<file path="src/rtl/ram_stream_reader_pkg.sv">
// Shared definitions for the RAM stream reader: FSM state encoding and length-width helpers.
package ram_stream_reader_pkg;

  typedef enum logic [1:0] {
    ST_IDLE  = 2'd0,
    ST_RUN   = 2'd1,
    ST_DRAIN = 2'd2
  } rsr_state_e;

  localparam int ADDR_WIDTH_DEF = 9;
  localparam int LEN_WIDTH      = ADDR_WIDTH_DEF + 1;

  // A burst may cover the whole RAM, so the length needs one bit more than an address.
  function automatic int len_width(input int aw);
    return aw + 1;
  endfunction

endpackage

</file>
<file path="src/rtl/ram_stream_reader_fifo2_skid.sv">
// Two-entry FIFO holding captured RAM words with their last tag; absorbs one cycle
// of read latency so the reader never loses a word under backpressure.
module fifo2_skid #(
  parameter int W = 65
) (
  input  logic         clk_i,
  input  logic         rst_ni,
  input  logic         push_i,
  input  logic [W-1:0] data_i,
  input  logic         pop_i,
  output logic [W-1:0] data_o,
  output logic         full_o,
  output logic         empty_o
);

  logic [W-1:0] mem_q [2];
  logic         wr_ptr_q;
  logic         rd_ptr_q;
  logic [1:0]   count_q;
  logic         do_push_s;
  logic         do_pop_s;

  assign do_pop_s  = pop_i && (count_q != 2'd0);
  assign do_push_s = push_i && ((count_q != 2'd2) || do_pop_s);

  // Storage, pointers and occupancy; entries are zeroed on reset so the head reads 0.
  always_ff @(posedge clk_i) begin
    if (!rst_ni) begin
      mem_q[0] <= '0;
      mem_q[1] <= '0;
      wr_ptr_q <= 1'b0;
      rd_ptr_q <= 1'b0;
      count_q  <= 2'd0;
    end else begin
      if (do_push_s) begin
        mem_q[wr_ptr_q] <= data_i;
        wr_ptr_q        <= ~wr_ptr_q;
      end
      if (do_pop_s) begin
        rd_ptr_q <= ~rd_ptr_q;
      end
      case ({do_push_s, do_pop_s})
        2'b10:   count_q <= count_q + 2'd1;
        2'b01:   count_q <= count_q - 2'd1;
        default: count_q <= count_q;
      endcase
    end
  end

  assign data_o  = mem_q[rd_ptr_q];
  assign full_o  = (count_q == 2'd2);
  assign empty_o = (count_q == 2'd0);

endmodule

</file>
<file path="src/rtl/ram_stream_reader.sv">
// Burst reader for a one-cycle-latency block RAM: issues sequential reads with wrap-around
// and presents the words as a valid/ready stream with a last marker.
module ram_stream_reader
  import ram_stream_reader_pkg::*;
#(
  parameter int WIDTH      = 64,
  parameter int DEPTH      = 512,
  parameter int ADDR_WIDTH = ADDR_WIDTH_DEF
) (
  input  logic                                clk_i,
  input  logic                                rst_ni,
  input  logic                                cmd_valid_i,
  output logic                                cmd_ready_o,
  input  logic [ADDR_WIDTH-1:0]               cmd_addr_i,
  input  logic [len_width(ADDR_WIDTH)-1:0]    cmd_len_i,
  output logic [ADDR_WIDTH-1:0]               rd_addr_o,
  input  logic [WIDTH-1:0]                    rd_data_i,
  output logic                                out_valid_o,
  input  logic                                out_ready_i,
  output logic [WIDTH-1:0]                    out_data_o,
  output logic                                out_last_o,
  output logic                                busy_o,
  output logic                                done_o
);

  localparam int LW = len_width(ADDR_WIDTH);
  localparam logic [ADDR_WIDTH-1:0] ADDR_LAST = ADDR_WIDTH'(DEPTH - 1);
  localparam logic [ADDR_WIDTH-1:0] ADDR_ONE  = ADDR_WIDTH'(1);
  localparam logic [LW-1:0]         LEN_ZERO  = LW'(0);
  localparam logic [LW-1:0]         LEN_ONE   = LW'(1);

  rsr_state_e            state_q, state_d;
  logic [ADDR_WIDTH-1:0] next_addr_q, next_addr_d;
  logic [LW-1:0]         remaining_q, remaining_d;
  logic                  inflight_q, inflight_d;
  logic                  infl_last_q, infl_last_d;
  logic                  done_q, done_d;

  logic                  fifo_full_s, fifo_empty_s, pop_s, room_s;
  logic [1:0]            occ_s;
  logic [WIDTH:0]        fifo_head_s;

  function automatic logic [ADDR_WIDTH-1:0] wrap_inc(input logic [ADDR_WIDTH-1:0] a);
    return (a == ADDR_LAST) ? '0 : a + ADDR_ONE;
  endfunction

  assign pop_s = !fifo_empty_s && out_ready_i;
  assign occ_s = fifo_full_s ? 2'd2 : (fifo_empty_s ? 2'd0 : 2'd1);
  // Issue only if the word still fits once the pending read and this cycle's pop settle.
  assign room_s = ({1'b0, occ_s} + {2'b00, inflight_q}) < (3'd2 + {2'b00, pop_s});

  // Next-state and datapath decisions for the burst FSM.
  always_comb begin
    state_d     = state_q;
    next_addr_d = next_addr_q;
    remaining_d = remaining_q;
    inflight_d  = 1'b0;
    infl_last_d = 1'b0;
    done_d      = 1'b0;
    case (state_q)
      ST_IDLE: begin
        if (cmd_valid_i) begin
          next_addr_d = cmd_addr_i;
          remaining_d = cmd_len_i;
          if (cmd_len_i == LEN_ZERO) begin
            done_d = 1'b1;
          end else begin
            state_d = ST_RUN;
          end
        end else begin
          state_d = ST_IDLE;
        end
      end
      ST_RUN: begin
        if (room_s) begin
          inflight_d  = 1'b1;
          infl_last_d = (remaining_q == LEN_ONE);
          remaining_d = remaining_q - LEN_ONE;
          if (remaining_q == LEN_ONE) begin
            state_d = ST_DRAIN;
          end else begin
            next_addr_d = wrap_inc(next_addr_q);
          end
        end else begin
          state_d = ST_RUN;
        end
      end
      ST_DRAIN: begin
        // Leave as the final word is consumed so cmd_ready returns together with done.
        if (!inflight_q && (fifo_empty_s || (pop_s && !fifo_full_s))) begin
          state_d = ST_IDLE;
          done_d  = 1'b1;
        end else begin
          state_d = ST_DRAIN;
        end
      end
      default: state_d = ST_IDLE;
    endcase
  end

  // Burst state registers.
  always_ff @(posedge clk_i) begin
    if (!rst_ni) begin
      state_q     <= ST_IDLE;
      next_addr_q <= '0;
      remaining_q <= '0;
      inflight_q  <= 1'b0;
      infl_last_q <= 1'b0;
      done_q      <= 1'b0;
    end else begin
      state_q     <= state_d;
      next_addr_q <= next_addr_d;
      remaining_q <= remaining_d;
      inflight_q  <= inflight_d;
      infl_last_q <= infl_last_d;
      done_q      <= done_d;
    end
  end

  fifo2_skid #(
    .W(WIDTH + 1)
  ) u_fifo (
    .clk_i   (clk_i),
    .rst_ni  (rst_ni),
    .push_i  (inflight_q),
    .data_i  ({infl_last_q, rd_data_i}),
    .pop_i   (pop_s),
    .data_o  (fifo_head_s),
    .full_o  (fifo_full_s),
    .empty_o (fifo_empty_s)
  );

  assign rd_addr_o   = next_addr_q;
  assign cmd_ready_o = (state_q == ST_IDLE);
  assign busy_o      = (state_q != ST_IDLE);
  assign done_o      = done_q;
  assign out_valid_o = !fifo_empty_s;
  assign out_data_o  = fifo_head_s[WIDTH-1:0];
  assign out_last_o  = fifo_head_s[WIDTH];

endmodule

</file>
<file path="config.mk">
export PLATFORM = asap7
export DESIGN_NAME = ram_stream_reader
export DESIGN_NICKNAME = d
export VERILOG_FILES = /design/src/rtl/ram_stream_reader_pkg.sv /design/src/rtl/ram_stream_reader_fifo2_skid.sv /design/src/rtl/ram_stream_reader.sv
export SDC_FILE = /design/constraint.sdc
export NUM_CORES = 1
export LEC_CHECK = 0
export BUFFER_PORTS_ARGS = -buffer_cell BUFx3_ASAP7_75t_R
export CORE_MARGIN = 0.75
export CORE_UTILIZATION = 45
export CORNER = TC
export CTS_CLUSTER_SIZE = 8
export DETAILED_ROUTE_END_ITERATION = 16
export GPL_TIMING_DRIVEN = 1
export PLACE_DENSITY = 0.74
export SLEW_MARGIN = 20
export SYNTH_ARGS = -nofsm -noshare
export SYNTH_HDL_FRONTEND = slang
export SYNTH_SLANG_ARGS = --single-unit
</file>
<file path="constraint.sdc">
# times in ps, capacitances in fF
create_clock -name clk_i -period 350 [get_ports clk_i]
set_clock_uncertainty 20 [all_clocks]
set_input_delay 52.5 -clock clk_i [delete_from_list [all_inputs] [get_ports clk_i]]
set_output_delay 52.5 -clock clk_i [all_outputs]
set_load 0.5 [all_outputs]
</file>
==> impl_results.md, run 1 <==
* Status: complete, but fails checks
* Failing checks: negative setup slack
* Worst Path Max Fanout at 16
* Non-Filler Instances at 1340
* Multi-input combinational cell area at 49.00 µm²
* Clock Latency Late Sink at 85 ps
* Ports at 165
* Fin crit share at 1.016
* Setup crit end kind: primary output
* DR vias at 8789
* H-tree lvl count at 4
* Wire length on M2 at 939 µm
* DRT iter0 DRCs at 176
* Total power at 0.001387 W
* Ratio of cells with drive above 1 in the final layout at 0.4601
* Syn_nets at 948
* Number of synthesized register bits at 159
* Layout net count at 1302
* Startpoint Class: register
* Fin crit period at 355.6 ps
* Slack of the critical path at -5.649 ps
* Netlist cell types at 30
* Cells after Synth at 861
* Endpoints failing setup at 3
* Relative slew slack at 0.6497
* R2R Setup Slk at 22 ps
* Core area at 232.7 µm²
* Worst Tran Pin Value at 112.1 ps
* M4 WL at 242 µm
* GP Congestion at 0.5468
* Inserted Clock Buffers at 17
* Placed wire-length estimate at 1.430 mm
* DR DRC count at 0
* Reg2reg path depth at 5
* Worst path arrival time at 283 ps
* Fin Setup TNS at -7.317 ps
* Leak at 145.9 nW
* M3 wire len at 1.176 mm
* Sink Count at 159
* Max-Cap Viols at 0
* Initial Util at 0.4594
* Wire per inst at 1.811 µm
* Root Buffer: BUFx4
* Largest area contributor in the netlist: DFFHQNx1
* Peak supply drop at 3608 µV
* Largest net degree at the start of global routing at 70
* Filler Cell Count at 1168
* Clk slew on worst S/H paths at 17 ps
* CTS tree: built
* Final wirelength at 2.427 mm
* Area share of the largest cell type after synthesis at 0.4337
* RSZ-0062 raised after global routing: yes
* Sequential share of the synthesized area at 0.4337
* First-pass GRT wire length at 3.777 mm
* Chip height at 16.91 µm
* Total track usage at 0.09981
* Mapped Area at 106.9 µm²
* Design Area, Final at 144.7 µm²
* Slew Limit Fails at 0
* Die width at 16.91 µm
* RR Startpoint: u_fifo.count_q[1]
* ANT nets after route at 0
* Via/cell ratio at 6.559
* Setup Crit Path Kind: register to primary output
* Post-DP Area at 121.3 µm²
* Reg area at 46.39 µm²
* WP data required at 278 ps
* R2R Path End: remaining_q[8]
* Post-layout util at 0.6219
* Ys Warns at 1
* Full die area at 286.0 µm²
* Final Hold Fails at 0
* Maximum clock path buffer count at 2
* Largest cells by area after synthesis: DFFHQNx1 (43%), AO22x1 (8.2%), OA21x2 (7.4%)
* Pwr dens at 9586 nW/µm²
* Syn_area_per_cell at 0.1242 µm²
* First-pass DRT Iterations at 3
* Last element of the critical path: out_data_o[40]
* Port buffer count at 164
* Min-delay worst type: input pin to register
* Grt ovf at 0
* Vias in the first global route at 8196
* Highest metal used: M5
* FP Rows at 56
* Synth-to-Final Area Change at 35.37%
* Antenna Cells at 0
* Fmax at 2812 MHz
* Placed cell count at 1092
==> flip-flops by register name, summed over array words and instances, names as in the netlist, named ones only <==
register and flops:
infl_last_q 1, u_fifo.rd_ptr_q 1, remaining_q 10, rd_addr_o 9, u_fifo.wr_ptr_q 1, state_q 2, inflight_q 1, u_fifo.count_q 2
u_fifo.mem_q 130, done_o 1
==> timing repair <==
action | 4_1_cts | 5_1_grt
setup endpoints to repair | 58 | 57
hold endpoints to repair | 151 | 45
pin swaps | 0 | 3
setup buffers | 1 | 2
gates cloned | 0 | 3
gates resized for setup | 6 | 17
hold buffers | 175 | 35
==> cell families (layout without fill, tap and decap cells) <==
family / Yosys count / count (layout) / share of synthesized area
simple gates: 216 / 216 / 0.1799
flops: 159 / 159 / 0.4337
compound gates: 264 / 264 / 0.2699
buf+inv: 221 / 588 / 0.1150
xor+xnor: 1 / 1 / 0.001500
==> where the power goes <==
group,internal (W),switching (W)
registers,0.000574,0.0000185
logic,0.000154,0.000108
clock network,0.000313,0.000220
==> cell usage after synthesis (all sizes together) <==
library cell	number
OR2	2
AND5	2
OR4	7
AO32	8
NAND3	1
AO21	84
AOI221	3
OA31	1
OAI21	5
DFFHQN	159
AND3	90
NAND2	73
OA21	78
BUF	65
INV	156
AOI211	1
OA211	5
AND2	12
AO22	67
AOI21	12
NOR2	9
OR3	15
AND4	5
XNOR2	1
==> metrics by stage <==
stage          setup slack, ps  hold slack (ps)
4_1_cts                 -3.395         0.006592
6_report                -5.649            2.711
3_3_place_gp             27.90            43.05
2_1_floorplan            65.70            39.59
5_1_grt                 -12.99          0.08824
3_5_place_dp             24.92            44.64
==> worst min-delay path by stage <==
stage,depth (start not counted),start,endpoint
6_report,4,rd_data_i[32],u_fifo.mem_q[0][32]
5_1_grt,4,rd_data_i[46],u_fifo.mem_q[0][46]
4_1_cts,4,rd_data_i[12],u_fifo.mem_q[1][12]
3_5_place_dp,2,infl_last_q,u_fifo.mem_q[0][64]
3_3_place_gp,2,infl_last_q,u_fifo.mem_q[0][64]
2_1_floorplan,1,rd_data_i[0],u_fifo.mem_q[0][0]
==> final cells by class <==
type,instances,area share
multi-input cells,481,0.3386
flip-flops and latches,159,0.3206
repair buffers,400,0.2293
inverters,156,0.04725
clock buffers,24,0.03496
well taps,112,0.02257
clock inverters,8,0.006650
==> cells in the final DEF, fill, tap and decap left out, types with 2 or more instances in the layout <==
| cell | n |
|---|---|
| BUFx8 | 2 |
| AOI21x1 | 12 |
| AND2x2 | 12 |
| BUFx16f | 2 |
| AOI221x1 | 3 |
| AO32x1 | 8 |
| OAI21x1 | 5 |
| AND4x1 | 4 |
| DFFHQNx1 | 158 |
| AND5x1 | 2 |
| BUFx10 | 16 |
| INVx3 | 4 |
| BUFx6f | 7 |
| OA21x2 | 78 |
| INVx5 | 2 |
| AND3x1 | 90 |
| INVx1 | 155 |
| AO21x1 | 67 |
| NOR2x1 | 9 |
| AO21x2 | 17 |
| AO22x1 | 67 |
| OR4x1 | 6 |
| BUFx4f | 3 |
| OR2x2 | 2 |
| NAND2x1 | 60 |
| BUFx2 | 212 |
| NAND2x2 | 13 |
| OR3x1 | 15 |
| BUFx24 | 3 |
| OA211x2 | 5 |
| BUFx3 | 177 |
==> worst max-delay path, stage by stage (launching register included) <==
cell and delay [ps]:
DFFHQNx3 71, BUFx6f 27, BUFx16f 27, NAND2x1 20, OA21x2 25, BUFx3 16
==> metal layers <==
layer / up-vias / global-route usage
M7: - / 0
M6: 0 / 0
M5: 0 / 0.02184
M4: 97 / 0.02963
M3: 525 / 0.1990
M2: 4590 / 0.2357
M1: 3577 / -
No activity file was read; power rests on OpenSTA's default activity.
==> run 2: changes to the inputs <==
==> constraint.sdc (replaced) <==
# times in ps, capacitances in fF
create_clock -name clk_i -period 330 [get_ports clk_i]
set_clock_uncertainty 20 [all_clocks]
set_input_delay 49.5 -clock clk_i [delete_from_list [all_inputs] [get_ports clk_i]]
set_output_delay 49.5 -clock clk_i [all_outputs]
set_load 0.5 [all_outputs]
==> run 2 against run 1 <==
Effect of this change:
- the run still ends with negative setup slack unresolved
- utilization rose by 2.8 points
- total power rose by 5.5%
- global-route usage rose by 0.68 points
- clock-buffer cell count fell by 3
- worst hold slack improved by 0.086 ps
- final area rose by 4.5%
- setup slack got worse by 9.7 ps
- final cell count rose by 5.1%
- non-clock buffer count rose by 69
- combinational power rose by 15%
- first-iteration DRC count fell by 26%
- sequential share of layout area fell by 1.4 points
- critical path type unchanged
==> impl_results.md, run 2 (synthesis results as in run 1) <==
* Clk slew on worst S/H paths at 18 ps (about the same)
* Via/cell ratio at 6.558 (about the same)
* Sw Pwr at 0.0003839 W (+11%)
* DRT iter0 DRCs at 130 (-26%)
* Clock Latency Late Sink at 84 ps (about the same)
* Most frequent cells in the layout: BUFx2 (271), BUFx3 (182), DFFHQNx1 (158), INVx1 (155), AND3x1 (90)
* M4 WL at 283 µm (+17%)
* Relative slew slack at 0.6911 (+0.04142)
* Slew Limit Fails at 0 (unchanged)
* Antenna Cells at 0 (unchanged)
* Comb pwr share at 0.205 (+0.016)
* GP Congestion at 0.5323 (-2.7%)
* Fin crit share at 1.047
* First-pass DRT Iterations at 4 (+1)
* WP data required at 261 ps (-17 ps)
* ANT nets after route at 0 (unchanged)
* CTS tree: built
* Ports at 165 (unchanged)
* Maximum clock path buffer count at 2 (unchanged)
* Pwr dens at 9674 nW/µm² (+0.91%)
* Peak supply drop at 4459 µV (+24%)
* Full die area at 286.0 µm² (unchanged)
* Number of flip-flops under the largest register name at 130 (unchanged)
* Synth-to-Final Area Change at 41.46%
* Clock share of power at 0.365 (-0.019)
* Inserted Clock Buffers at 17 (unchanged)
* FP Rows at 56 (unchanged)
* First-pass GRT wire length at 3.996 mm (+5.8%)
* H-tree lvl count at 4 (unchanged)
* Worst Tran Pin Value at 98.83 ps (-13.26 ps)
* DR vias at 9240 (+5.1%)
* Final wirelength at 2.596 mm (+7.0%)
* RSZ-0062 raised after global routing: yes
* Top reg by flops: u_fifo.mem_q
* Post-DP Area at 121.7 µm² (+0.31%)
* Layout net count at 1371 (+5.3%)
* R2R Setup Slk at 16 ps (-6 ps)
* Reg power frac at 0.430 (+0.003)
* Fin crit period at 345.4 ps
* Status: complete, but fails checks
* Chip height at 16.91 µm (unchanged)
* Fmax at 2895 MHz
* Placed cell count at 1097 (+0.46%)
* DR DRC count at 0 (unchanged)
* Endpoints failing setup at 65 (+62)
* Initial Util at 0.4594 (unchanged)
* RR Startpoint: u_fifo.count_q[1]
* Reg2reg path depth at 7 (+2)
* Largest net degree at the start of global routing at 61 (-13%)
* Port buffer count at 164 (unchanged)
* Sink Count at 159 (unchanged)
* Post-layout util at 0.6499 (+0.02801)
* Wire per inst at 1.842 µm (+1.7%)
* Min-delay src: rst_ni
* Final Hold Fails at 0 (unchanged)
* Last element of the critical path: out_data_o[43]
* Sw Ratio at 0.2625 (+0.01271)
* Setup Crit Path Kind: register to primary output
* Worst Path Max Fanout at 9 (-7)
* Worst path arrival time at 276 ps (-7 ps)
* Max-Cap Viols at 0 (unchanged)
* Startpoint Class: register
* Most common cell after layout, fill and taps aside: BUFx2
* Total track usage at 0.1066 (+0.006815)
* Design Area, Final at 151.2 µm² (+4.5%)
* Root Buffer: BUFx4
* Slack of the critical path at -15.38 ps (-9.733 ps)
* Placed wire-length estimate at 1.436 mm (+0.39%)
* Leak at 156.7 nW (+7.4%)
* M3 wire len at 1.285 mm (+9.3%)
* R2R Path End: u_fifo.mem_q[1][5]
* Wire length on M2 at 959 µm (+2.1%)
* Min-delay worst type: input pin to register
* Non-Filler Instances at 1409 (+5.1%)
* Die width at 16.91 µm (unchanged)
* Internal Pwr Total at 0.001079 W (+3.7%)
* Ratio of cells with drive above 1 in the final layout at 0.5012 (+0.04106)
* Grt ovf at 0 (unchanged)
* Vias in the first global route at 8592 (+4.8%)
* Core area at 232.7 µm² (unchanged)
* Setup crit end kind: primary output
* Failing checks: negative setup slack
* Total power at 0.001463 W (+5.5%)
==> run 2: power by group through the flow <==
stage          registers, W  logic (W)  clock network, W
3_3_place_gp       0.000646   0.000230                 0
6_report           0.000629   0.000300          0.000534
2_1_floorplan      0.000644   0.000150                 0
3_5_place_dp       0.000646   0.000231                 0
4_1_cts            0.000627   0.000285          0.000539
5_1_grt            0.000629   0.000314          0.000557
==> run 2: stage by stage <==
step / setup TNS, ps / hold slack, ps / setup slack [ps]
6_report: -620.9 / 2.797 / -15.38
5_1_grt: -1184 / 0.3679 / -25.71
3_3_place_gp: 0 / 42.79 / 31.35
3_5_place_dp: 0 / 43.78 / 31.66
4_1_cts: -433.2 / -35.06 / -11.04
2_1_floorplan: 0 / 36.59 / 45.70
==> run 2: cell type report <==
class | count | area, µm²
Timing Repair Buffer | 469 | 39.12
Clock buffer | 21 | 4.330
Fill cell | 1122 | 81.47
Tap cell | 112 | 3.266
Sequential cell | 159 | 46.39
Multi-Input combinational cell | 481 | 49.94
Inverter | 156 | 6.838
Clock inverter | 11 | 1.341
==> run 2: what timing repair did <==
item | CTS | global route
hold endpoints to repair | 148 | 38
cloned | 6 | 1
endpoints found under the setup margin | 65 | 65
pin swaps | 0 | 3
gates resized for setup | 26 | 30
setup buffers | 2 | 3
hold buffers | 228 | 43
==> run 2: critical path, stage by stage, from the launching register on <==
cell and delay (ps):
DFFHQNx3 73, BUFx6f 28, BUFx10 33, NAND2x1 14, OA21x2 24, BUFx3 17
==> run 2: per-layer routing <==
metal	global-route usage	part of all wire
M7	0	0
M6	0	0
M5	0.02285	0.026
M4	0.02907	0.11
M3	0.2152	0.49
M2	0.2516	0.37
==> run 2: worst min path at each step <==
stage               slack [ps]                  end  cells past startpoint
floorplan                   37   u_fifo.mem_q[0][0]                      1
global placement            43  u_fifo.mem_q[0][64]                      2
detailed placement          44  u_fifo.mem_q[0][64]                      2
CTS                        -35  u_fifo.mem_q[0][48]                      2
global route               0.4  u_fifo.mem_q[1][26]                      4
finish                       3       remaining_q[2]                      4
